The PDK used here is ASAP7 with modified .lib files: the timing, capacitance and power values were changed, while the .lef, .gds and wire RC files are unchanged. All results below are for the modified .lib, and differ from what the original PDK gives.

### src/rtl/riscv_id_stage_hs.sv
// Decode stage with valid/ready handshake, two-deep storage (output + skid),
// flush, XLEN-generic immediates, optional M-extension and illegal detection.
module riscv_id_stage_hs #(
    parameter int XLEN = 32,
    parameter bit EN_M = 1'b0
) (
    input  logic            clk,
    input  logic            rst_n,
    input  logic [XLEN-1:0] i_if_pc,
    input  logic [31:0]     i_if_inst,
    input  logic            i_if_valid,
    output logic            o_if_ready,
    input  logic            i_flush,
    input  logic            i_id_ready,
    output logic            o_id_valid,
    output logic [XLEN-1:0] o_id_pc,
    output logic [31:0]     o_id_inst,
    output logic [4:0]      o_id_rs1_addr,
    output logic [4:0]      o_id_rs2_addr,
    output logic [4:0]      o_id_rd_addr,
    output logic [XLEN-1:0] o_id_imm,
    output logic [4:0]      o_id_alu_op,
    output logic            o_id_illegal
);
    localparam logic [6:0] OPC_LUI    = 7'b0110111;
    localparam logic [6:0] OPC_AUIPC  = 7'b0010111;
    localparam logic [6:0] OPC_JAL    = 7'b1101111;
    localparam logic [6:0] OPC_JALR   = 7'b1100111;
    localparam logic [6:0] OPC_BRANCH = 7'b1100011;
    localparam logic [6:0] OPC_LOAD   = 7'b0000011;
    localparam logic [6:0] OPC_STORE  = 7'b0100011;
    localparam logic [6:0] OPC_OPIMM  = 7'b0010011;
    localparam logic [6:0] OPC_OP     = 7'b0110011;
    localparam logic [6:0] OPC_MISC   = 7'b0001111;
    localparam logic [6:0] OPC_SYSTEM = 7'b1110011;

    // payload = {pc, inst, imm, alu_op, illegal}
    localparam int PW = XLEN + 32 + XLEN + 5 + 1;

    logic [6:0]      w_opcode;
    logic [2:0]      w_funct3;
    logic [6:0]      w_funct7;
    logic [XLEN-1:0] w_dec_imm;
    logic [4:0]      w_dec_alu_op;
    logic            w_dec_illegal;
    logic [4:0]      w_f3_alu_op;
    logic [PW-1:0]   w_push_data;
    logic            w_push;
    logic            w_pop;

    logic            r_out_valid;
    logic            r_skd_valid;
    logic [PW-1:0]   r_out_data;
    logic [PW-1:0]   r_skd_data;

    assign w_opcode = i_if_inst[6:0];
    assign w_funct3 = i_if_inst[14:12];
    assign w_funct7 = i_if_inst[31:25];

    // Base ALU op selected by funct3, shared by OP and OP-IMM (SRL default for 101)
    always_comb begin
        w_f3_alu_op = 5'd0;
        case (w_funct3)
            3'b000:  w_f3_alu_op = 5'd0;  // ADD
            3'b001:  w_f3_alu_op = 5'd5;  // SLL
            3'b010:  w_f3_alu_op = 5'd8;  // SLT
            3'b011:  w_f3_alu_op = 5'd9;  // SLTU
            3'b100:  w_f3_alu_op = 5'd4;  // XOR
            3'b101:  w_f3_alu_op = 5'd6;  // SRL
            3'b110:  w_f3_alu_op = 5'd3;  // OR
            default: w_f3_alu_op = 5'd2;  // AND
        endcase
    end

    // Full decode of the incoming instruction before it is captured
    always_comb begin
        w_dec_imm     = '0;
        w_dec_alu_op  = 5'd0;
        w_dec_illegal = (i_if_inst[1:0] != 2'b11);
        case (w_opcode)
            OPC_LOAD, OPC_JALR: begin
                w_dec_imm = {{(XLEN-12){i_if_inst[31]}}, i_if_inst[31:20]};
            end
            OPC_OPIMM: begin
                w_dec_imm    = {{(XLEN-12){i_if_inst[31]}}, i_if_inst[31:20]};
                w_dec_alu_op = w_f3_alu_op;
                if (w_funct3 == 3'b001 && w_funct7 != 7'b0000000) begin
                    w_dec_illegal = 1'b1;
                end else if (w_funct3 == 3'b101) begin
                    if (w_funct7 == 7'b0100000)
                        w_dec_alu_op = 5'd7;  // SRAI
                    else if (w_funct7 != 7'b0000000)
                        w_dec_illegal = 1'b1;
                end
            end
            OPC_STORE: begin
                w_dec_imm = {{(XLEN-12){i_if_inst[31]}}, i_if_inst[31:25], i_if_inst[11:7]};
            end
            OPC_BRANCH: begin
                w_dec_imm = {{(XLEN-12){i_if_inst[31]}}, i_if_inst[7], i_if_inst[30:25],
                             i_if_inst[11:8], 1'b0};
            end
            OPC_JAL: begin
                w_dec_imm = {{(XLEN-20){i_if_inst[31]}}, i_if_inst[19:12], i_if_inst[20],
                             i_if_inst[30:21], 1'b0};
            end
            OPC_LUI, OPC_AUIPC: begin
                // sign-extend the 20-bit field, then shift it into place
                w_dec_imm = {{(XLEN-20){i_if_inst[31]}}, i_if_inst[31:12]} << 12;
            end
            OPC_OP: begin
                case (w_funct7)
                    7'b0000000: w_dec_alu_op = w_f3_alu_op;
                    7'b0100000: begin
                        if (w_funct3 == 3'b000)
                            w_dec_alu_op = 5'd1;  // SUB
                        else if (w_funct3 == 3'b101)
                            w_dec_alu_op = 5'd7;  // SRA
                        else
                            w_dec_illegal = 1'b1;
                    end
                    7'b0000001: begin
                        if (EN_M)
                            w_dec_alu_op = {2'b10, w_funct3};  // MUL..REMU
                        else
                            w_dec_illegal = 1'b1;
                    end
                    default: w_dec_illegal = 1'b1;
                endcase
            end
            OPC_MISC, OPC_SYSTEM: ;
            default: w_dec_illegal = 1'b1;
        endcase
        if (w_dec_illegal) begin
            w_dec_imm    = '0;
            w_dec_alu_op = 5'd0;
        end
    end

    assign o_if_ready  = !r_skd_valid;
    assign w_push      = i_if_valid & o_if_ready;
    assign w_pop       = r_out_valid & i_id_ready;
    assign w_push_data = {i_if_pc, i_if_inst, w_dec_imm, w_dec_alu_op, w_dec_illegal};

    // Occupancy of the output slot and skid slot; flush empties both
    always_ff @(posedge clk or negedge rst_n) begin
        if (!rst_n) begin
            r_out_valid <= 1'b0;
            r_skd_valid <= 1'b0;
        end else if (i_flush) begin
            r_out_valid <= 1'b0;
            r_skd_valid <= 1'b0;
        end else if (!r_out_valid || w_pop) begin
            if (r_skd_valid) begin
                r_out_valid <= 1'b1;
                r_skd_valid <= w_push;
            end else begin
                r_out_valid <= w_push;
            end
        end else if (w_push) begin
            r_skd_valid <= 1'b1;
        end
    end

    // Payload registers; contents only matter where the matching valid is set
    always_ff @(posedge clk) begin
        if (!r_out_valid || w_pop) begin
            r_out_data <= r_skd_valid ? r_skd_data : w_push_data;
            r_skd_data <= w_push_data;
        end else if (w_push) begin
            r_skd_data <= w_push_data;
        end
    end

    assign o_id_valid    = r_out_valid;
    assign o_id_pc       = r_out_data[PW-1 -: XLEN];
    assign o_id_inst     = r_out_data[XLEN+5+1 +: 32];
    assign o_id_imm      = r_out_data[5+1 +: XLEN];
    assign o_id_alu_op   = r_out_data[1 +: 5];
    assign o_id_illegal  = r_out_data[0];
    assign o_id_rs1_addr = o_id_inst[19:15];
    assign o_id_rs2_addr = o_id_inst[24:20];
    assign o_id_rd_addr  = o_id_inst[11:7];

endmodule
### config.mk
export PLATFORM = asap7
export DESIGN_NAME = riscv_id_stage_hs
export DESIGN_NICKNAME = d
export VERILOG_FILES = /design/src/rtl/riscv_id_stage_hs.sv
export SDC_FILE = /design/constraint.sdc
export NUM_CORES = 1
export LEC_CHECK = 0
export ABC_AREA = 1
export BC_NLDM_LIB_FILES = /design/modified/asap7sc7p5t_AO_RVT_FF_nldm_211120.lib /design/modified/asap7sc7p5t_INVBUF_RVT_FF_nldm_220122.lib /design/modified/asap7sc7p5t_OA_RVT_FF_nldm_211120.lib /design/modified/asap7sc7p5t_SIMPLE_RVT_FF_nldm_211120.lib /design/modified/asap7sc7p5t_SEQ_RVT_FF_nldm_220123.lib
export BUFFER_PORTS_ARGS = -buffer_cell BUFx2_ASAP7_75t_R
export CAP_MARGIN = 30
export CORE_UTILIZATION = 35
export CORNER = BC
export CTS_CLUSTER_SIZE = 10
export DETAILED_ROUTE_END_ITERATION = 10
export PLACE_DENSITY = 0.64
export SETUP_SLACK_MARGIN = 30.0
export SLEW_MARGIN = 5
export SYNTH_ARGS = -nofsm -noshare
export SYNTH_HDL_FRONTEND = slang
export SYNTH_SLANG_ARGS = --single-unit
### constraint.sdc
# times in ps, capacitances in fF
create_clock -name clk -period 163 [get_ports clk]
set_clock_uncertainty 5 [all_clocks]
set_input_delay 0 -clock clk [delete_from_list [all_inputs] [get_ports clk]]
set_output_delay 0 -clock clk [all_outputs]
set_load 1 [all_outputs]
### asap7_excerpts/config.mk
# Excerpt of asap7/config.mk
# The design's config.mk overrides what is set with ?=.
export DONT_USE_CELLS          = *x1p*_ASAP7* *xp*_ASAP7*
export DONT_USE_CELLS          += SDF* ICG*
export PLACE_DENSITY ?= 0.60
export MIN_ROUTING_LAYER       ?= M2
export MIN_CLK_ROUTING_LAYER   ?= M4
export MAX_ROUTING_LAYER       ?= M7
### asap7_excerpts/tech.lef
# Excerpt of asap7/lef/asap7_tech_1x_201209.lef
LAYER M1
  TYPE ROUTING ;
  DIRECTION VERTICAL ;
  PITCH 0.036 ;
  WIDTH 0.018 ;
END M1
LAYER M2
  TYPE ROUTING ;
  DIRECTION HORIZONTAL ;
  WIDTH 0.018 ;
  PITCH 0.045 0.036 ;
END M2
LAYER M3
  TYPE ROUTING ;
  DIRECTION VERTICAL ;
  PITCH 0.036 ;
  WIDTH 0.018 ;
END M3
LAYER M4
  TYPE ROUTING ;
  DIRECTION HORIZONTAL ;
  PITCH 0.048 ;
  WIDTH 0.024 ;
END M4
LAYER M5
  TYPE ROUTING ;
  DIRECTION VERTICAL ;
  PITCH 0.048 ;
  WIDTH 0.024 ;
END M5
LAYER M6
  TYPE ROUTING ;
  DIRECTION HORIZONTAL ;
  PITCH 0.064 ;
  WIDTH 0.032 ;
END M6
LAYER M7
  TYPE ROUTING ;
  DIRECTION VERTICAL ;
  PITCH 0.064 ;
  WIDTH 0.032 ;
  TYPE ROUTING ;
  DIRECTION VERTICAL ;
END M7
# Excerpt of asap7/lef/asap7sc7p5t_28_R_1x_220121a.lef
SITE asap7sc7p5t
  CLASS CORE ;
  SIZE 0.054 BY 0.270 ;
END asap7sc7p5t
### asap7_excerpts/setRC.tcl
# Excerpt of asap7/setRC.tcl
# kohm/um and fF/um, for estimates until the routed wires are extracted.
set_layer_rc -layer M2 -resistance 4.62311E-02 -capacitance 1.84542E-01
set_layer_rc -layer M3 -resistance 3.63251E-02 -capacitance 1.53955E-01
set_layer_rc -layer M4 -resistance 2.03083E-02 -capacitance 1.89434E-01
set_layer_rc -layer M5 -resistance 1.93005E-02 -capacitance 1.71593E-01
set_layer_rc -layer M6 -resistance 1.18619E-02 -capacitance 1.76146E-01
set_layer_rc -layer M7 -resistance 1.25311E-02 -capacitance 1.47030E-01
set_wire_rc -signal -resistance 3.23151E-02 -capacitance 1.73323E-01
set_wire_rc -clock -resistance 5.13971E-02 -capacitance 1.44549E-01
### asap7_excerpts/modified/cells.lib
/* Modified .lib (not the original ASAP7 values) */
/* Excerpt of the modified library that the flow read. Cells: for some kinds of gate, the type with
   the most instances after synthesis of the first run. It also covers part of the worst setup path
   after layout of the first run. Some of that path's arcs have their delay table, with only the
   index points near the path's slews and loads. Of an arc's conditions, only those that set its
   delay on the path are kept. Further tables are examples, with their first few index points only.
   All files have the units and conditions of the first. Everything else is left out. */
/* /design/modified/asap7sc7p5t_AO_RVT_FF_nldm_211120.lib (modified) */
library (asap7sc7p5t_AO_RVT_FF_nldm_211120) {
  delay_model : table_lookup;
  capacitive_load_unit (1,ff);
  leakage_power_unit : "1pW";
  time_unit : "1ps";
  voltage_unit : "1V";
  nom_voltage : 0.77;
  lu_table_template (delay_template_7x7_x1) {
    variable_1 : input_net_transition;
    variable_2 : total_output_net_capacitance;
  }
  power_lut_template (power_template_7x7_x1) {
    variable_1 : input_transition_time;
    variable_2 : total_output_net_capacitance;
  }
  cell (AO21x1_ASAP7_75t_R) {
    area : 0.08748;
    leakage_power () {
      value : 167.311;
    }
    pin (Y) {
      direction : output;
      function : "(A1 * A2) + (B)";
      timing () {
        related_pin : "B";
        timing_sense : positive_unate;
        timing_type : combinational;
        when : "(!A1 * A2)";
        cell_fall (delay_template_7x7_x1) {
          index_1 ("5, 10, 20");
          index_2 ("0.72, 1.44");
          values ( \
            "15.4355, 17.684", \
            "16.5837, 18.834", \
            "18.735, 21.0076" \
          );
        }
      }
      internal_power () {
        related_pin : "B";
        when : "(!A1 * !A2)";
        rise_power (power_template_7x7_x1) {
          index_1 ("5, 10");
          index_2 ("0.72, 1.44, 2.88");
          values ( \
            "0.1283, 0.134336, 0.13957", \
            "0.122139, 0.127106, 0.132524" \
          );
        }
      }
    }
    pin (A1) {
      direction : input;
      capacitance : 0.564207;
    }
    pin (A2) {
      direction : input;
      capacitance : 0.577097;
    }
    pin (B) {
      direction : input;
      capacitance : 0.577361;
    }
  }
}
/* /design/modified/asap7sc7p5t_INVBUF_RVT_FF_nldm_220122.lib (modified) */
library (asap7sc7p5t_INVBUF_RVT_FF_nldm_211120) {
  lu_table_template (delay_template_7x7_x1) {
    variable_1 : input_net_transition;
    variable_2 : total_output_net_capacitance;
  }
  cell (BUFx10_ASAP7_75t_R) {
    area : 0.20412;
    pin (Y) {
      direction : output;
      function : "A";
      timing () {
        related_pin : "A";
        timing_sense : positive_unate;
        timing_type : combinational;
        cell_rise (delay_template_7x7_x1) {
          index_1 ("10, 20");
          index_2 ("23.04, 46.08");
          values ( \
            "18.1154, 23.6076", \
            "20.5342, 26.0053" \
          );
        }
      }
    }
    pin (A) {
      direction : input;
      capacitance : 1.08167;
    }
  }
  cell (BUFx2_ASAP7_75t_R) {
    area : 0.0729;
    leakage_power () {
      value : 93.9369;
    }
    pin (Y) {
      direction : output;
      function : "A";
    }
    pin (A) {
      direction : input;
      capacitance : 0.467404;
    }
  }
  cell (INVx1_ASAP7_75t_R) {
    area : 0.04374;
    leakage_power () {
      value : 33.5947;
    }
    pin (Y) {
      direction : output;
      function : "!A";
      timing () {
        related_pin : "A";
        timing_sense : negative_unate;
        timing_type : combinational;
        cell_rise (delay_template_7x7_x1) {
          index_1 ("10, 20");
          index_2 ("0.72, 1.44, 2.88, 5.76");
          values ( \
            "3.76945, 5.00027, 7.17527, 11.507", \
            "4.95121, 6.58612, 9.16235, 13.4964" \
          );
        }
      }
    }
    pin (A) {
      direction : input;
      capacitance : 0.820459;
    }
  }
}
/* /design/modified/asap7sc7p5t_OA_RVT_FF_nldm_211120.lib (modified) */
library (asap7sc7p5t_OA_RVT_FF_nldm_211120) {
  lu_table_template (delay_template_7x7_x1) {
    variable_1 : input_net_transition;
    variable_2 : total_output_net_capacitance;
  }
  power_lut_template (power_template_7x7_x1) {
    variable_1 : input_transition_time;
    variable_2 : total_output_net_capacitance;
  }
  cell (OAI21x1_ASAP7_75t_R) {
    area : 0.11664;
    leakage_power () {
      value : 202.38;
    }
    pin (Y) {
      direction : output;
      function : "(!A1 * !A2) + (!B)";
      timing () {
        related_pin : "A1";
        timing_sense : negative_unate;
        timing_type : combinational;
        cell_rise (delay_template_7x7_x1) {
          index_1 ("5, 10");
          index_2 ("0.72, 1.44");
          values ( \
            "4.2695, 5.34242", \
            "5.11253, 6.16862" \
          );
        }
      }
      internal_power () {
        related_pin : "B";
        when : "(!A1 * A2)";
        rise_power (power_template_7x7_x1) {
          index_1 ("5, 10");
          index_2 ("0.72, 1.44, 2.88");
          values ( \
            "0.520064, 0.53012, 0.544106", \
            "0.508016, 0.514084, 0.526906" \
          );
        }
      }
    }
    pin (A1) {
      direction : input;
      capacitance : 1.22682;
    }
    pin (A2) {
      direction : input;
      capacitance : 1.06813;
    }
    pin (B) {
      direction : input;
      capacitance : 1.3651;
    }
  }
}
/* /design/modified/asap7sc7p5t_SIMPLE_RVT_FF_nldm_211120.lib (modified) */
library (asap7sc7p5t_SIMPLE_RVT_FF_nldm_250407) {
  lu_table_template (delay_template_7x7) {
    variable_1 : input_net_transition;
    variable_2 : total_output_net_capacitance;
  }
  cell (AND2x2_ASAP7_75t_R) {
    area : 0.08748;
    cell_leakage_power : 190.09;
    leakage_power () {
      value : 190.09;
    }
    pin (Y) {
      direction : output;
      function : "(A * B)";
      timing () {
        related_pin : "A";
        timing_sense : positive_unate;
        timing_type : combinational;
        cell_rise (delay_template_7x7) {
          index_1 ("5, 10, 20");
          index_2 ("1.44, 2.88");
          values ( \
            "9.23567, 10.8171", \
            "9.85213, 11.432", \
            "10.9523, 12.5406" \
          );
        }
      }
    }
    pin (A) {
      direction : input;
      capacitance : 0.508974;
    }
    pin (B) {
      direction : input;
      capacitance : 0.51931;
    }
  }
  cell (NAND2x1_ASAP7_75t_R) {
    area : 0.08748;
    cell_leakage_power : 77.4042;
    leakage_power () {
      value : 77.4042;
    }
    pin (Y) {
      direction : output;
      function : "(!A) + (!B)";
      timing () {
        related_pin : "A";
        timing_sense : negative_unate;
        timing_type : combinational;
        cell_rise (delay_template_7x7) {
          index_1 ("5, 10, 20");
          index_2 ("0.72, 1.44, 2.88");
          values ( \
            "7.91004, 9.95234, 13.9223", \
            "9.58186, 11.6364, 15.6333", \
            "12.5402, 14.9847, 19.1393" \
          );
        }
      }
    }
    pin (A) {
      direction : input;
      capacitance : 1.30557;
    }
    pin (B) {
      direction : input;
      capacitance : 1.30747;
    }
  }
  cell (NOR2x1_ASAP7_75t_R) {
    area : 0.08748;
    cell_leakage_power : 99.5442;
    leakage_power () {
      value : 99.5442;
    }
    pin (Y) {
      direction : output;
      function : "(!A * !B)";
      timing () {
        related_pin : "A";
        timing_sense : negative_unate;
        timing_type : combinational;
        cell_fall (delay_template_7x7) {
          index_1 ("5, 10");
          index_2 ("0.72, 1.44, 2.88, 5.76");
          values ( \
            "5.71256, 7.17575, 9.99941, 15.5374", \
            "6.94916, 8.42681, 11.2673, 16.8285" \
          );
        }
      }
    }
    pin (A) {
      direction : input;
      capacitance : 0.969602;
    }
    pin (B) {
      direction : input;
      capacitance : 0.982729;
    }
  }
  cell (NOR2x2_ASAP7_75t_R) {
    area : 0.1458;
    pin (Y) {
      direction : output;
      function : "(!A * !B)";
      timing () {
        related_pin : "A";
        timing_sense : negative_unate;
        timing_type : combinational;
        cell_fall (delay_template_7x7) {
          index_1 ("10, 20, 40");
          index_2 ("2.88, 5.76");
          values ( \
            "8.41689, 11.2726", \
            "10.6764, 13.8481", \
            "13.783, 17.8983" \
          );
        }
      }
    }
    pin (A) {
      direction : input;
      capacitance : 1.8764;
    }
    pin (B) {
      direction : input;
      capacitance : 1.98166;
    }
  }
  cell (OR3x1_ASAP7_75t_R) {
    area : 0.08748;
    cell_leakage_power : 152.894;
    leakage_power () {
      value : 152.894;
    }
    pin (Y) {
      direction : output;
      function : "(A) + (B) + (C)";
      timing () {
        related_pin : "A";
        timing_sense : positive_unate;
        timing_type : combinational;
        cell_rise (delay_template_7x7) {
          index_1 ("5, 10, 20");
          index_2 ("0.72, 1.44, 2.88");
          values ( \
            "5.79161, 6.99834, 9.26016", \
            "6.60748, 7.81573, 10.0819", \
            "7.72189, 8.94754, 11.2447" \
          );
        }
      }
    }
    pin (A) {
      direction : input;
      capacitance : 0.699454;
    }
    pin (B) {
      direction : input;
      capacitance : 0.65611;
    }
    pin (C) {
      direction : input;
      capacitance : 0.691507;
    }
  }
  cell (TIEHIx1_ASAP7_75t_R) {
    area : 0.04374;
    cell_leakage_power : 0.934034;
    leakage_power () {
      value : 0.934034;
    }
    pin (H) {
      direction : output;
      function : "1";
    }
  }
  cell (XOR2x2_ASAP7_75t_R) {
    area : 0.16038;
    cell_leakage_power : 359.602;
    leakage_power () {
      value : 359.602;
    }
    pin (Y) {
      direction : output;
      function : "(A * !B) + (!A * B)";
      timing () {
        related_pin : "A";
        timing_sense : non_unate;
        timing_type : combinational;
        cell_rise (delay_template_7x7) {
          index_1 ("5, 10, 20");
          index_2 ("1.44, 2.88");
          values ( \
            "17.8379, 19.8343", \
            "18.971, 20.9705", \
            "20.9416, 22.9428" \
          );
        }
      }
    }
    pin (A) {
      direction : input;
      capacitance : 1.21491;
    }
    pin (B) {
      direction : input;
      capacitance : 1.31972;
    }
  }
}
/* /design/modified/asap7sc7p5t_SEQ_RVT_FF_nldm_220123.lib (modified) */
library (asap7sc7p5t_SEQ_RVT_FF_nldm_220123) {
  lu_table_template (delay_template_7x7) {
    variable_1 : input_net_transition;
    variable_2 : total_output_net_capacitance;
  }
  power_lut_template (passive_power_template_7x1) {
    variable_1 : input_transition_time;
  }
  cell (DFFASRHQNx1_ASAP7_75t_R) {
    area : 0.37908;
    pin (QN) {
      direction : output;
      function : "IQN";
      timing () {
        related_pin : "CLK";
        timing_sense : non_unate;
        timing_type : rising_edge;
        cell_rise (delay_template_7x7) {
          index_1 ("5, 10, 20");
          index_2 ("0.72, 1.44, 2.88");
          values ( \
            "26.5996, 29.1426, 33.3399", \
            "27.6905, 30.2407, 34.44", \
            "29.6401, 32.1906, 36.3896" \
          );
        }
      }
    }
    pin (CLK) {
      direction : input;
      capacitance : 0.513215;
    }
    pin (D) {
      direction : input;
      capacitance : 0.635898;
    }
    pin (RESETN) {
      direction : input;
      capacitance : 0.818967;
    }
    pin (SETN) {
      direction : input;
      capacitance : 1.18775;
    }
    ff (IQN,IQNN) {
      clear : "!SETN";
      clocked_on : "CLK";
      next_state : "!D";
      preset : "!RESETN";
    }
  }
  cell (DFFHQNx1_ASAP7_75t_R) {
    area : 0.2916;
    leakage_power () {
      value : 167.275;
    }
    pin (QN) {
      direction : output;
      function : "IQN";
    }
    pin (CLK) {
      direction : input;
      capacitance : 0.53245;
      internal_power () {
        when : "(!D * !QN)";
        fall_power (passive_power_template_7x1) {
          index_1 ("5, 10, 20");
          values ( \
            "0.627747, 0.62268, 0.61817" \
          );
        }
      }
    }
    pin (D) {
      direction : input;
      capacitance : 0.633777;
    }
    ff (IQN,IQNN) {
      clocked_on : "CLK";
      next_state : "!D";
    }
  }
}
# results with the modified .lib
; ---- The excerpt's cells in the synthesized netlist of the first run
[synth_cell_usage]
columns = cell_type, n, area_um2
row1 = INVx1, 247, 10.804
row2 = DFFHQNx1, 202, 58.903
row3 = AO21x1, 202, 17.671
row4 = OAI21x1, 118, 13.764
row5 = BUFx2, 82, 5.978
row6 = NOR2x1, 74, 6.474
row7 = NAND2x1, 51, 4.461
row8 = AND2x2, 31, 2.712
row9 = OR3x1, 8, 0.700
row10 = DFFASRHQNx1, 2, 0.758
row11 = XOR2x2, 1, 0.160
row12 = NOR2x2, 1, 0.146
row13 = TIEHIx1, 1, 0.044
row14 = types not in the excerpt (17), 187, 20.091
row15 = total, 1207, 142.665

; ---- Slew, load and delay along the final worst setup path of the first run
; Extracted parasitics: loads include the wires, and delays are computed at the effective capacitance, not at the whole load.
[layout_launch]
kind = reg2reg
launch_clock_arrival_ps = 55.5
[layout_arcs]
columns = cell_type, pins, edges, input_wire_delay_ps, input_slew_ps, load_fF, arc_delay_ps
row1 = DFFASRHQNx1, CLK -> QN, rise -> rise, 0.0, 8.6, 2.51, 33.0
row2 = NOR2x2, A -> Y, rise -> fall, 0.2, 18.3, 3.94, 11.3
row3 = INVx1, A -> Y, fall -> rise, 0.5, 13.6, 1.92, 6.3
row4 = NOR2x1, A -> Y, rise -> fall, 0.2, 8.6, 2.32, 9.8
row5 = INVx2, A -> Y, fall -> rise, 0.2, 13.3, 7.78, 8.9
row6 = BUFx10, A -> Y, rise -> rise, 0.5, 15.3, 35.13, 16.5
row7 = NOR2x1, B -> Y, rise -> fall, 16.7, 55.7, 0.67, 9.9
row8 = AO21x1, B -> Y, fall -> fall, 0.1, 11.5, 0.76, 17.0
[layout_path_end]
t_arrival_ps = 186.4
required_ps = 208.2
path_slack_ps = 21.7

# results with the modified .lib
==> results of run 1 <==
[cell usage after synthesis (all sizes together)]
cell	instances	area share (%)
NOR2	75	4.6
INV	248	7.6
AND4	1	0.072
OA21	99	7.1
OR3	8	0.49
DFFASRHQN	2	0.53
AND2	32	2.0
NOR3	1	0.11
OA22	1	0.10
OAI22	21	2.1
AND3	15	0.93
TIEHI	1	0.031
TIELO	1	0.031
BUF	103	5.7
NAND2	51	3.1
OR4	3	0.21
AO21	202	12
AOI21	18	1.5
XOR2	1	0.11
DFFHQN	202	41
OR2	4	0.25
OAI21	118	9.6
[power groups by stage]
stage | Combinational [mW] | Clock [mW] | Sequential (mW)
2_1_floorplan | 0.552 | 0 | 1.83
3_3_place_gp | 0.740 | 0 | 1.84
4_1_cts | 0.927 | 2.04 | 1.81
3_5_place_dp | 0.742 | 0 | 1.84
5_1_grt | 1.07 | 2.11 | 1.82
6_report | 1.03 | 2.02 | 1.81
[state kept, by name, indices dropped and copies added (netlist names)]
name	cells
r_out_data	101
r_skd_data	101
o_id_valid	1
r_skd_valid	1
[layer usage]
metal / track usage (%) / vias to the layer above / share of wire [%] / wire [um]
M7: 0 / - / 0 / 0
M3: 18.8 / 713 / 50 / 1960
M6: 0 / 0 / 0 / 0
M1: - / 4918 / - / -
M5: 1.95 / 0 / 3.8 / 152
M4: 2.35 / 169 / 9.2 / 365
M2: 20.5 / 6703 / 37 / 1470
[through the flow]
stage	utilization [%]	setup slack (ps)	total power [mW]	instance area [sq um]
2_1_floorplan	-	28.7	2.39	143
3_3_place_gp	38.6	25.6	2.58	156
3_5_place_dp	38.6	24.3	2.58	156
4_1_cts	46.1	27.6	4.77	185
5_1_grt	48.8	15.4	5.00	196
6_report	48.8	21.7	4.87	196
[path summary, 6_finish.rpt]
check	slack, ps	from	to
hold reg to reg	19	r_skd_data[11]	r_skd_data[11]
setup reg to reg	22	o_id_valid	r_skd_data[97]
max in group asynchronous	137	rst_n	o_id_valid
hold / removal	4	i_if_valid	o_id_valid
min in group asynchronous	5	rst_n	r_skd_valid
setup / recovery	22	o_id_valid	r_skd_data[97]
[logic make-up after synthesis]
group	Yosys count	share of synthesized area (%)
flops	204	41.8
buf+inv	351	13.3
xor+xnor	1	0.112
compound gates	459	32.8
simple gates	190	11.8
other cells	2	0.0613
[cell type report]
| class | instances | area, sq um | area share, % |
|---|---|---|---|
| tie cells | 3 | 0.131 | 0.0668 |
| clock inverters | 2 | 0.131 | 0.0668 |
| clock buffers | 49 | 6.77 | 3.44 |
| inverters | 248 | 10.9 | 5.55 |
| well taps | 148 | 4.32 | 2.20 |
| multi-input cells | 650 | 64.8 | 33.0 |
| flip-flops and latches | 204 | 59.7 | 30.4 |
| repair buffers | 632 | 49.7 | 25.3 |
[tightest hold or removal path: stages]
cell     delay, ps
BUFx2            8
BUFx2           10
BUFx2            9
BUFx2            9
BUFx2            9
BUFx2           10
NOR2x1           8
AOI21x1          8
[repair_timing]
action	CTS	global route
setup endpoints to repair	64	126
setup buffers	2	9
hold buffers	307	95
gates cloned	0	5
hold endpoints to repair	206	54
pin swaps	0	24
gates resized for setup	8	58
[placed cells by master, fill, tap and decap left out, types with 31 or more instances in the layout]
cell type	n
AND2x2	31
NOR2x1	59
OA21x2	99
AO21x1	202
OAI21x1	118
BUFx2	589
INVx1	245
DFFHQNx1	202
NAND2x1	51
BUFx3	34
==> results.md, run 1 <==
- Clk Latency, worst-skew pair: 56 ps
- Final std cells w/o fill: 1936
- Crit share post-route: roughly 87%
- Seq/Total Area, Yosys: roughly two fifths
- Startpoint types: register
- Die height: 22.2 um
- Worst path depth: 7
- Avg WL per Cell: 2.04 um
- Clock buffer depth: 3
- Number of port buffers: 186
- Nets: 1837
- Std-Cell Rows: 74
- Crit path buf inv count: 3
- Final wirelength: 3.95 mm
- WS Path Type: reg -> reg
- Global placer's final weighted congestion: 0.580
- TNS Setup: 0 ps
- Hold path cells: 8
- Max FO, Critical Path: 34
- Core area: 402 sq um
- RSZ-0062 raised after global routing: yes
- Cell Pwr Density: 24800 mW/mm^2
- # setup viols final: 0
- Pre-Repair DR Iteration Count: 4
- CP cell instances: NOR2x2, INVx1, NOR2x1, INVx2, BUFx10, NOR2x1, AO21x1
- Via/cell ratio: 6.46
- Fmax: 7.08 GHz
- Total number of vias: 12500
- FF-to-FF path depth: 7
- P_sw: about 1.2 mW
- Status: finished clean
- Total CTS buffers: 29
- Gate power share: 21.2%
- Syn-to-layout area delta: 37.7%
- Hold_ws: 4.22 ps
- Fraction of layout cells with a size suffix above 1: 47.1%
- Hold Violations, Final: 0
- Max Cap Viol: 0
- Number of DRC markers in iteration 0: 194
- Int Power: 3.67 mW
- DRC errors left: 0
- Critical Path RT: 208 ps
- Post-synthesis register bit count: 204
- Worst Max-Slew Pin Slew: 107 ps
- CTS tree: done
- Total GRT Usage: between 8 and 9%
- Worst Hold Class: in -> reg
- Clk Tree Root Cell: BUFx4
- DIE WIDTH: 22.2 um
- Critical Path Slowest Stage Cell: DFFASRHQNx1
- # IOs: 188
- Synth Cell Area: 143 sq um
- Worst VDD drop: around 9.5 mV
- P_leak: approximately 170 nW
- Placed insts: 1467
- Part of the power in the clock network: 41.6%
- ANT nets after route: 0
- Cell count after synthesis: approximately 1200
- CP top delay family: flip-flops
- Initial Utilization: a little over a third
- Vias in the first global route: 11000
- Final Max Tran Viols: 0
- Sequential Power Share: a little under two fifths
- Most used cell, CP: NOR2x1
- First-pass GRT wire length: 5.69 mm
- Antenna Diode Count: 0
- Crit path DAT: 186 ps
- Crit end category: register
- CTS H-tree depth: 1
- Mapped Avg Cell Area: ~0.12 sq um
- Fillers: 1945
- Sw frac: 24.6%
- Slew margin rel.: 66.6%
- Yosys warnings: 1
- Min Tclk post-route: around 140 ps
- Overflow after GRT: 0
- Largest net degree at the start of global routing: 75
- Die area: 492 sq um
- # clock sinks: 204
- Hpwl dp: 2.34 mm
- Post-synth cell types: 30
- Clock transition time at the flip-flop clock pins of the worst setup and hold paths: 9 ps
- Worst path max stage delay: 33 ps
Power figures use the tool's default switching activity.
==> run 2, diff against run 1 <==
ABC_AREA = unset   (was 1)
CORE_UTILIZATION = 47   (was 35)
PLACE_DENSITY = 0.78   (was 0.64)
# results with the modified .lib
==> results.md, run 2 <==
- Status: finished clean
- GRT Max-Usage Layer: M2
- Via/cell ratio: 7.07
- Nets: roughly 1600
- Mapped Avg Cell Area: 0.131 sq um
- Worst path max stage delay: 33 ps
- Fraction of layout cells with a size suffix above 1: between 50% and 60%
- Hold Violations, Final: 0
- Fmax: 7.05 GHz
- Hpwl dp: 2.05 mm
- Vias in the first global route: 10800
- Number of port buffers: 186
- Max FO, Critical Path: 29
- Worst Max-Slew Pin Slew: about 76 ps
- Critical Path Slowest Stage Cell: DFFASRHQNx1
- Crit share post-route: 87.0%
- Most area-consuming cells after synthesis: DFFHQNx1 (43%), AOI21x1 (7.4%), OA211x2 (6.0%)
- Clock buffer depth: 3
- Overflow after GRT: 0
- Hold_ws: 1.13 ps
- M4 usage: 3.53%
- Syn-to-layout area delta: 37.2%
- Worst setup margin: about 21 ps
- Final std cells w/o fill: 1720
- Cell Pwr Density: 25700 mW/mm^2
- Clk Tree Root Cell: BUFx4
- Slew margin rel.: 76.3%
- Crit path buf inv count: 3
- Startpoint types: register
- First-pass GRT wire length: 5.45 mm
- WS Path Type: reg -> out
- Leading cell types in the layout, fill and taps excluded: BUFx2 (545), DFFHQNx1 (202), INVx1 (119)
- Total CTS buffers: 28
- Fillers: 1303
- Fin area: 189 sq um
- Hold EP: r_skd_data[76]
- Total Power: 4.86 mW
- Yosys top cell by area: DFFHQNx1
- Reg2Reg Capture Point: r_skd_data[44]
- Worst r2r src: r_skd_valid
- CTS H-tree depth: 1
- Cell with the most instances after synthesis: DFFHQNx1
- Largest net degree at the start of global routing: 55
- Worst Hold Class: in -> reg
- Crit end category: output pin
- M2 usage in global routing: 25.4%
- Max Cap Viol: 0
- Synth top cells by count: DFFHQNx1 (202), INVx1 (120), BUFx2 (97)
- Die area: between 300 and 400 sq um
- M4 wire length: 477 um
- Avg WL per Cell: 2.19 um
- RSZ-0062 raised after global routing: yes
- TNS Setup: 0 ps
- Commonest non-fill, non-tap cell in the layout: BUFx2
- Largest registers: r_out_data: 101 flops, r_skd_data: 101 flops
- Post-synth cell types: 35
- ANT nets after route: 0
- Fraction of registers with async set/reset: less than 1%
- Total GRT Usage: between 10 and 15%
- Seq/Total Area, Yosys: between 40% and 50%
- Final Max Tran Viols: 0
- Wl on M2: around 1.3 mm
- Hold Crit Start: i_if_pc[6]
- Core Util, Final: 65.1%
- Reg2reg setup slack: 21 ps
- P_leak: 165 nW
- # IOs: 188
- # setup viols final: 0
- Std-Cell Rows: 63
- Yosys top cell area share: roughly 43%
- Yosys warnings: 1
- Total number of vias: 12200
- DRC errors left: 0
- Hold path cells: 7
- FF-to-FF path depth: 7
- Placed insts: 1287
- M3 usage: 23.1%
- Number of DRC markers in iteration 0: between 200 and 300
- DIE WIDTH: around 19 um
- Antenna Diode Count: 0
- DR WL M3: 1.87 mm
- Clk Latency, worst-skew pair: 57 ps
- Core area: 290 sq um
- Clock transition time at the flip-flop clock pins of the worst setup and hold paths: 9 ps
- CP top delay family: buffers and inverters
- Post-synth top flop: DFFHQNx1
- Worst VDD drop: 10.5 mV
- Global placer's final weighted congestion: 0.541
- Post-synthesis register bit count: 204
- # clock sinks: 204
- CP cell instances: BUFx6f, BUFx16f, BUFx6f
- Crit path DAT: 137 ps
- Initial Utilization: 47.4%
- Cell count after synthesis: approximately 1100
- Critical Path RT: about 160 ps
- CTS tree: done
- Pre-CTS WS: between 15 and 20 ps
- Placed cell areas: 150 sq um
- Synth Cell Area: approximately 140 sq um
- Worst path depth: 3
- Final wirelength: 3.77 mm
- Most used cell, CP: BUFx6f
- Min Tclk post-route: 142 ps
- Die height: 19.1 um
- Pre-Repair DR Iteration Count: 4
-- run 2: worst max path at each step --
stage | slack [ps] | start | end
6_report | 21 | r_skd_valid | o_if_ready
3_5_place_dp | 16 | i_if_inst[6] | r_out_data[3]
3_3_place_gp | 17 | i_if_inst[6] | r_out_data[3]
5_1_grt | 19 | r_skd_valid | o_if_ready
4_1_cts | 25 | r_skd_valid | o_if_ready
2_1_floorplan | 29 | i_if_inst[31] | r_out_data[2]
-- run 2: layout make-up --
class | instances | area, sq um | share of cell area (%)
Multi-Input combinational cell | 613 | 65.1 | 34.5
Sequential cell | 204 | 59.7 | 31.6
Timing Repair Buffer | 605 | 48.0 | 25.4
Clock buffer | 46 | 6.90 | 3.65
Inverter | 120 | 5.26 | 2.79
Tap cell | 126 | 3.67 | 1.94
Clock inverter | 3 | 0.175 | 0.0926
Tie cell | 3 | 0.131 | 0.0694
-- run 2: metal layers --
metal,part of all wire [%],up-vias
M7,0,-
M2,35,6425
M1,-,4571
M5,3.1,0
M4,13,152
M3,50,1013
M6,0,0
-- run 2: power by group --
group | total [mW] | leakage (nW) | switching (mW) | internal, mW
clock network | 2.07 | 6.49 | 0.709 | 1.36
registers | 1.84 | 35.0 | 0.104 | 1.74
logic | 0.948 | 123 | 0.382 | 0.566
total | 4.86 | 165 | 1.19 | 3.67
-- run 2: worst register-to-register path, stage by stage (launching register included) --
cell,delay [ps]
DFFASRHQNx1,33
BUFx3,13
AO21x2,25
BUFx2,21
BUFx3,13
NOR2x1,5
AO21x1,11
BUFx2,10
-- run 2: cells by family after synthesis --
group	share of synthesized area [%]
xor+xnor	0.116
buf+inv	10.2
simple gates	17.0
compound gates	29.3
other cells	0.0635
flops	43.3
-- run 2: timing repair --
action	in CTS	in global routing
setup buffers	3	10
hold buffers	270	89
hold endpoints to repair	206	117
cloned	1	11
pin swaps	0	11
resized for setup	12	49
endpoints found under the setup margin	127	149
==> run 3, diff against run 2 <==
REMOVE_ABC_BUFFERS = 1   (was unset)
# results with the modified .lib
==> results.md, run 3 (synthesis gave the netlist of run 2 again) <==
- Status: finished clean
- Worst VDD drop: 9.34 mV
- Fillers: 1347
- Pre-Repair DR Iteration Count: 4
- Gate power share: 20.0%
- Overflow after GRT: 0
- Leading cell types in the layout, fill and taps excluded: BUFx2 (567), DFFHQNx1 (202), INVx1 (119)
- Critical Path RT: 202 ps
- Final wirelength: 3.64 mm
- Worst Max-Slew Pin Slew: between 60 and 70 ps
- Worst Hold Class: in -> reg
- ANT nets after route: 0
- Max Cap Viol: 0
- Fin area: about 190 sq um
- Clk Latency, worst-skew pair: 55 ps
- Avg WL per Cell: 2.05 um
- Fraction of layout cells with a size suffix above 1: 52.0%
- P_leak: 171 nW
- Max FO, Critical Path: 21
- Global placer's final weighted congestion: 0.550
- Wl on M2: 1.28 mm
- Die height: 19.1 um
- Number of port buffers: approximately 190
- Number of DRC markers in iteration 0: 238
- Nets: 1703
- Final Max Tran Viols: 0
- Part of the power in the clock network: between 40% and 50%
- Syn-to-layout area delta: 40.4%
- Clock buffer depth: 3
- Startpoint types: input pin
- Worst setup margin: ~28 ps
- Total CTS buffers: 29
- WS Path Type: in -> reg
- Min Tclk post-route: 135 ps
- M4 wire length: 395 um
- RSZ-0062 raised after global routing: yes
- Hold_ws: 2.05 ps
- Commonest non-fill, non-tap cell in the layout: BUFx2
- CTS H-tree depth: 1
- Std-Cell Rows: 63
- Int Power: 3.68 mW
- TNS Setup: 0 ps
- Core area: approximately 290 sq um
- Hpwl dp: roughly 2 mm
- Total GRT Usage: 10.9%
- Clk Tree Root Cell: BUFx4
- DIE WIDTH: 19.1 um
- # setup viols final: 0
- P_sw: 1.18 mW
- Cell Pwr Density: 25100 mW/mm^2
- Die area: 365 sq um
- CTS tree: done
- First-pass GRT wire length: approximately 5.3 mm
- Pre-CTS WS: approximately 12 ps
- # IOs: between 150 and 200
- Total number of vias: between 10000 and 15000
- # clock sinks: 204
- Core Util, Final: 66.6%
- DRC errors left: 0
- Placed cell areas: 151 sq um
- Slew margin rel.: about 80%
- Sw frac: 24.2%
- Largest registers: r_out_data: 101 flops, r_skd_data: 101 flops
- Initial Utilization: 47.4%
- Crit end category: register
- Clock transition time at the flip-flop clock pins of the worst setup and hold paths: 9 ps
- DR WL M3: 1.84 mm
- Vias in the first global route: ~11000
- Crit path DAT: approximately 170 ps
- Sequential Power Share: 37.9%
- Fmax: 7.40 GHz
- Largest net degree at the start of global routing: 47
- Hold Violations, Final: 0
- Crit share post-route: 82.9%
- Via/cell ratio: 6.79
- Antenna Diode Count: 0
[run 3: cell types whose count changed in the layout (fill, tap and decap cells not counted), moves of 2 or more]
| cell | before | now |
|---|---|---|
| BUFx12f | 8 | 12 |
| BUFx4 | 4 | 8 |
| BUFx2 | 545 | 567 |
| BUFx3 | 37 | 64 |
| NOR2x2 | 12 | 2 |
| BUFx6f | 18 | 20 |
| INVx2 | 4 | 2 |
| NOR2x1 | 59 | 69 |
| BUFx16f | 2 | 0 |
[run 3: critical path, cell delays in order]
cell and delay [ps]:
BUFx2 9, BUFx2 12, BUFx2 11, BUFx2 10, BUFx2 11, INVx1 6, AND5x1 22, AOI211x1 9
AO21x2 22, BUFx3 19, OR3x1 15, BUFx2 12, AOI221x1 11
[run 3: worst paths after layout]
path | from | to | slack (ps) | cells past startpoint
setup / recovery | i_if_inst[3] | r_out_data[7] | 28 | 13
hold / removal | i_if_inst[28] | r_skd_data[34] | 2 | 8
setup reg to reg | r_skd_valid | r_out_data[15] | 29 | 6
hold reg to reg | r_skd_data[12] | r_skd_data[12] | 18 | 1
max in group asynchronous | rst_n | o_id_valid | 136 | 9
min in group asynchronous | rst_n | r_skd_valid | 5 | 9
[run 3: routing by layer]
| metal | vias up | part of all wire, % | GRT usage, % |
|---|---|---|---|
| M7 | - | 0 | 0 |
| M6 | 0 | 0 | 0 |
| M5 | 0 | 3.4 | 2.33 |
| M4 | 133 | 11 | 3.09 |
| M3 | 835 | 51 | 23.3 |
| M2 | 6408 | 35 | 24.2 |
| M1 | 4687 | - | - |
[run 3: metrics by stage]
step | power, mW | std cells
detailed placement | 2.55 | 1299
floorplan | 2.30 | 940
CTS | 4.76 | 1637
global placement | 2.54 | 1299
global route | 4.98 | 1777
finish | 4.86 | 1777
[run 3: power groups by stage]
stage | clock network [mW] | registers (mW) | logic (mW)
6_report | 2.05 | 1.84 | 0.971
5_1_grt | 2.12 | 1.85 | 1.01
4_1_cts | 2.06 | 1.84 | 0.864
3_5_place_dp | 0 | 1.87 | 0.674
3_3_place_gp | 0 | 1.87 | 0.670
2_1_floorplan | 0 | 1.87 | 0.433
[run 3: cell type report]
cell class / count / area [sq um] / area share (%)
multi-input cells: 613 / 64.4 / 33.3
flip-flops and latches: 204 / 59.7 / 30.8
repair buffers: 663 / 53.3 / 27.5
clock buffers: 45 / 6.78 / 3.51
inverters: 120 / 5.29 / 2.74
well taps: 126 / 3.67 / 1.90
clock inverters: 3 / 0.190 / 0.0980
tie cells: 3 / 0.131 / 0.0678
[run 3: what timing repair did]
| item | in CTS | in global routing |
|---|---|---|
| pin swaps | 3 | 2 |
| setup buffers | 10 | 25 |
| hold buffers | 277 | 105 |
| resized for setup | 33 | 29 |
| cloned | 3 | 10 |
| endpoints found under the setup margin | 111 | 109 |
| hold endpoints to repair | 206 | 119 |
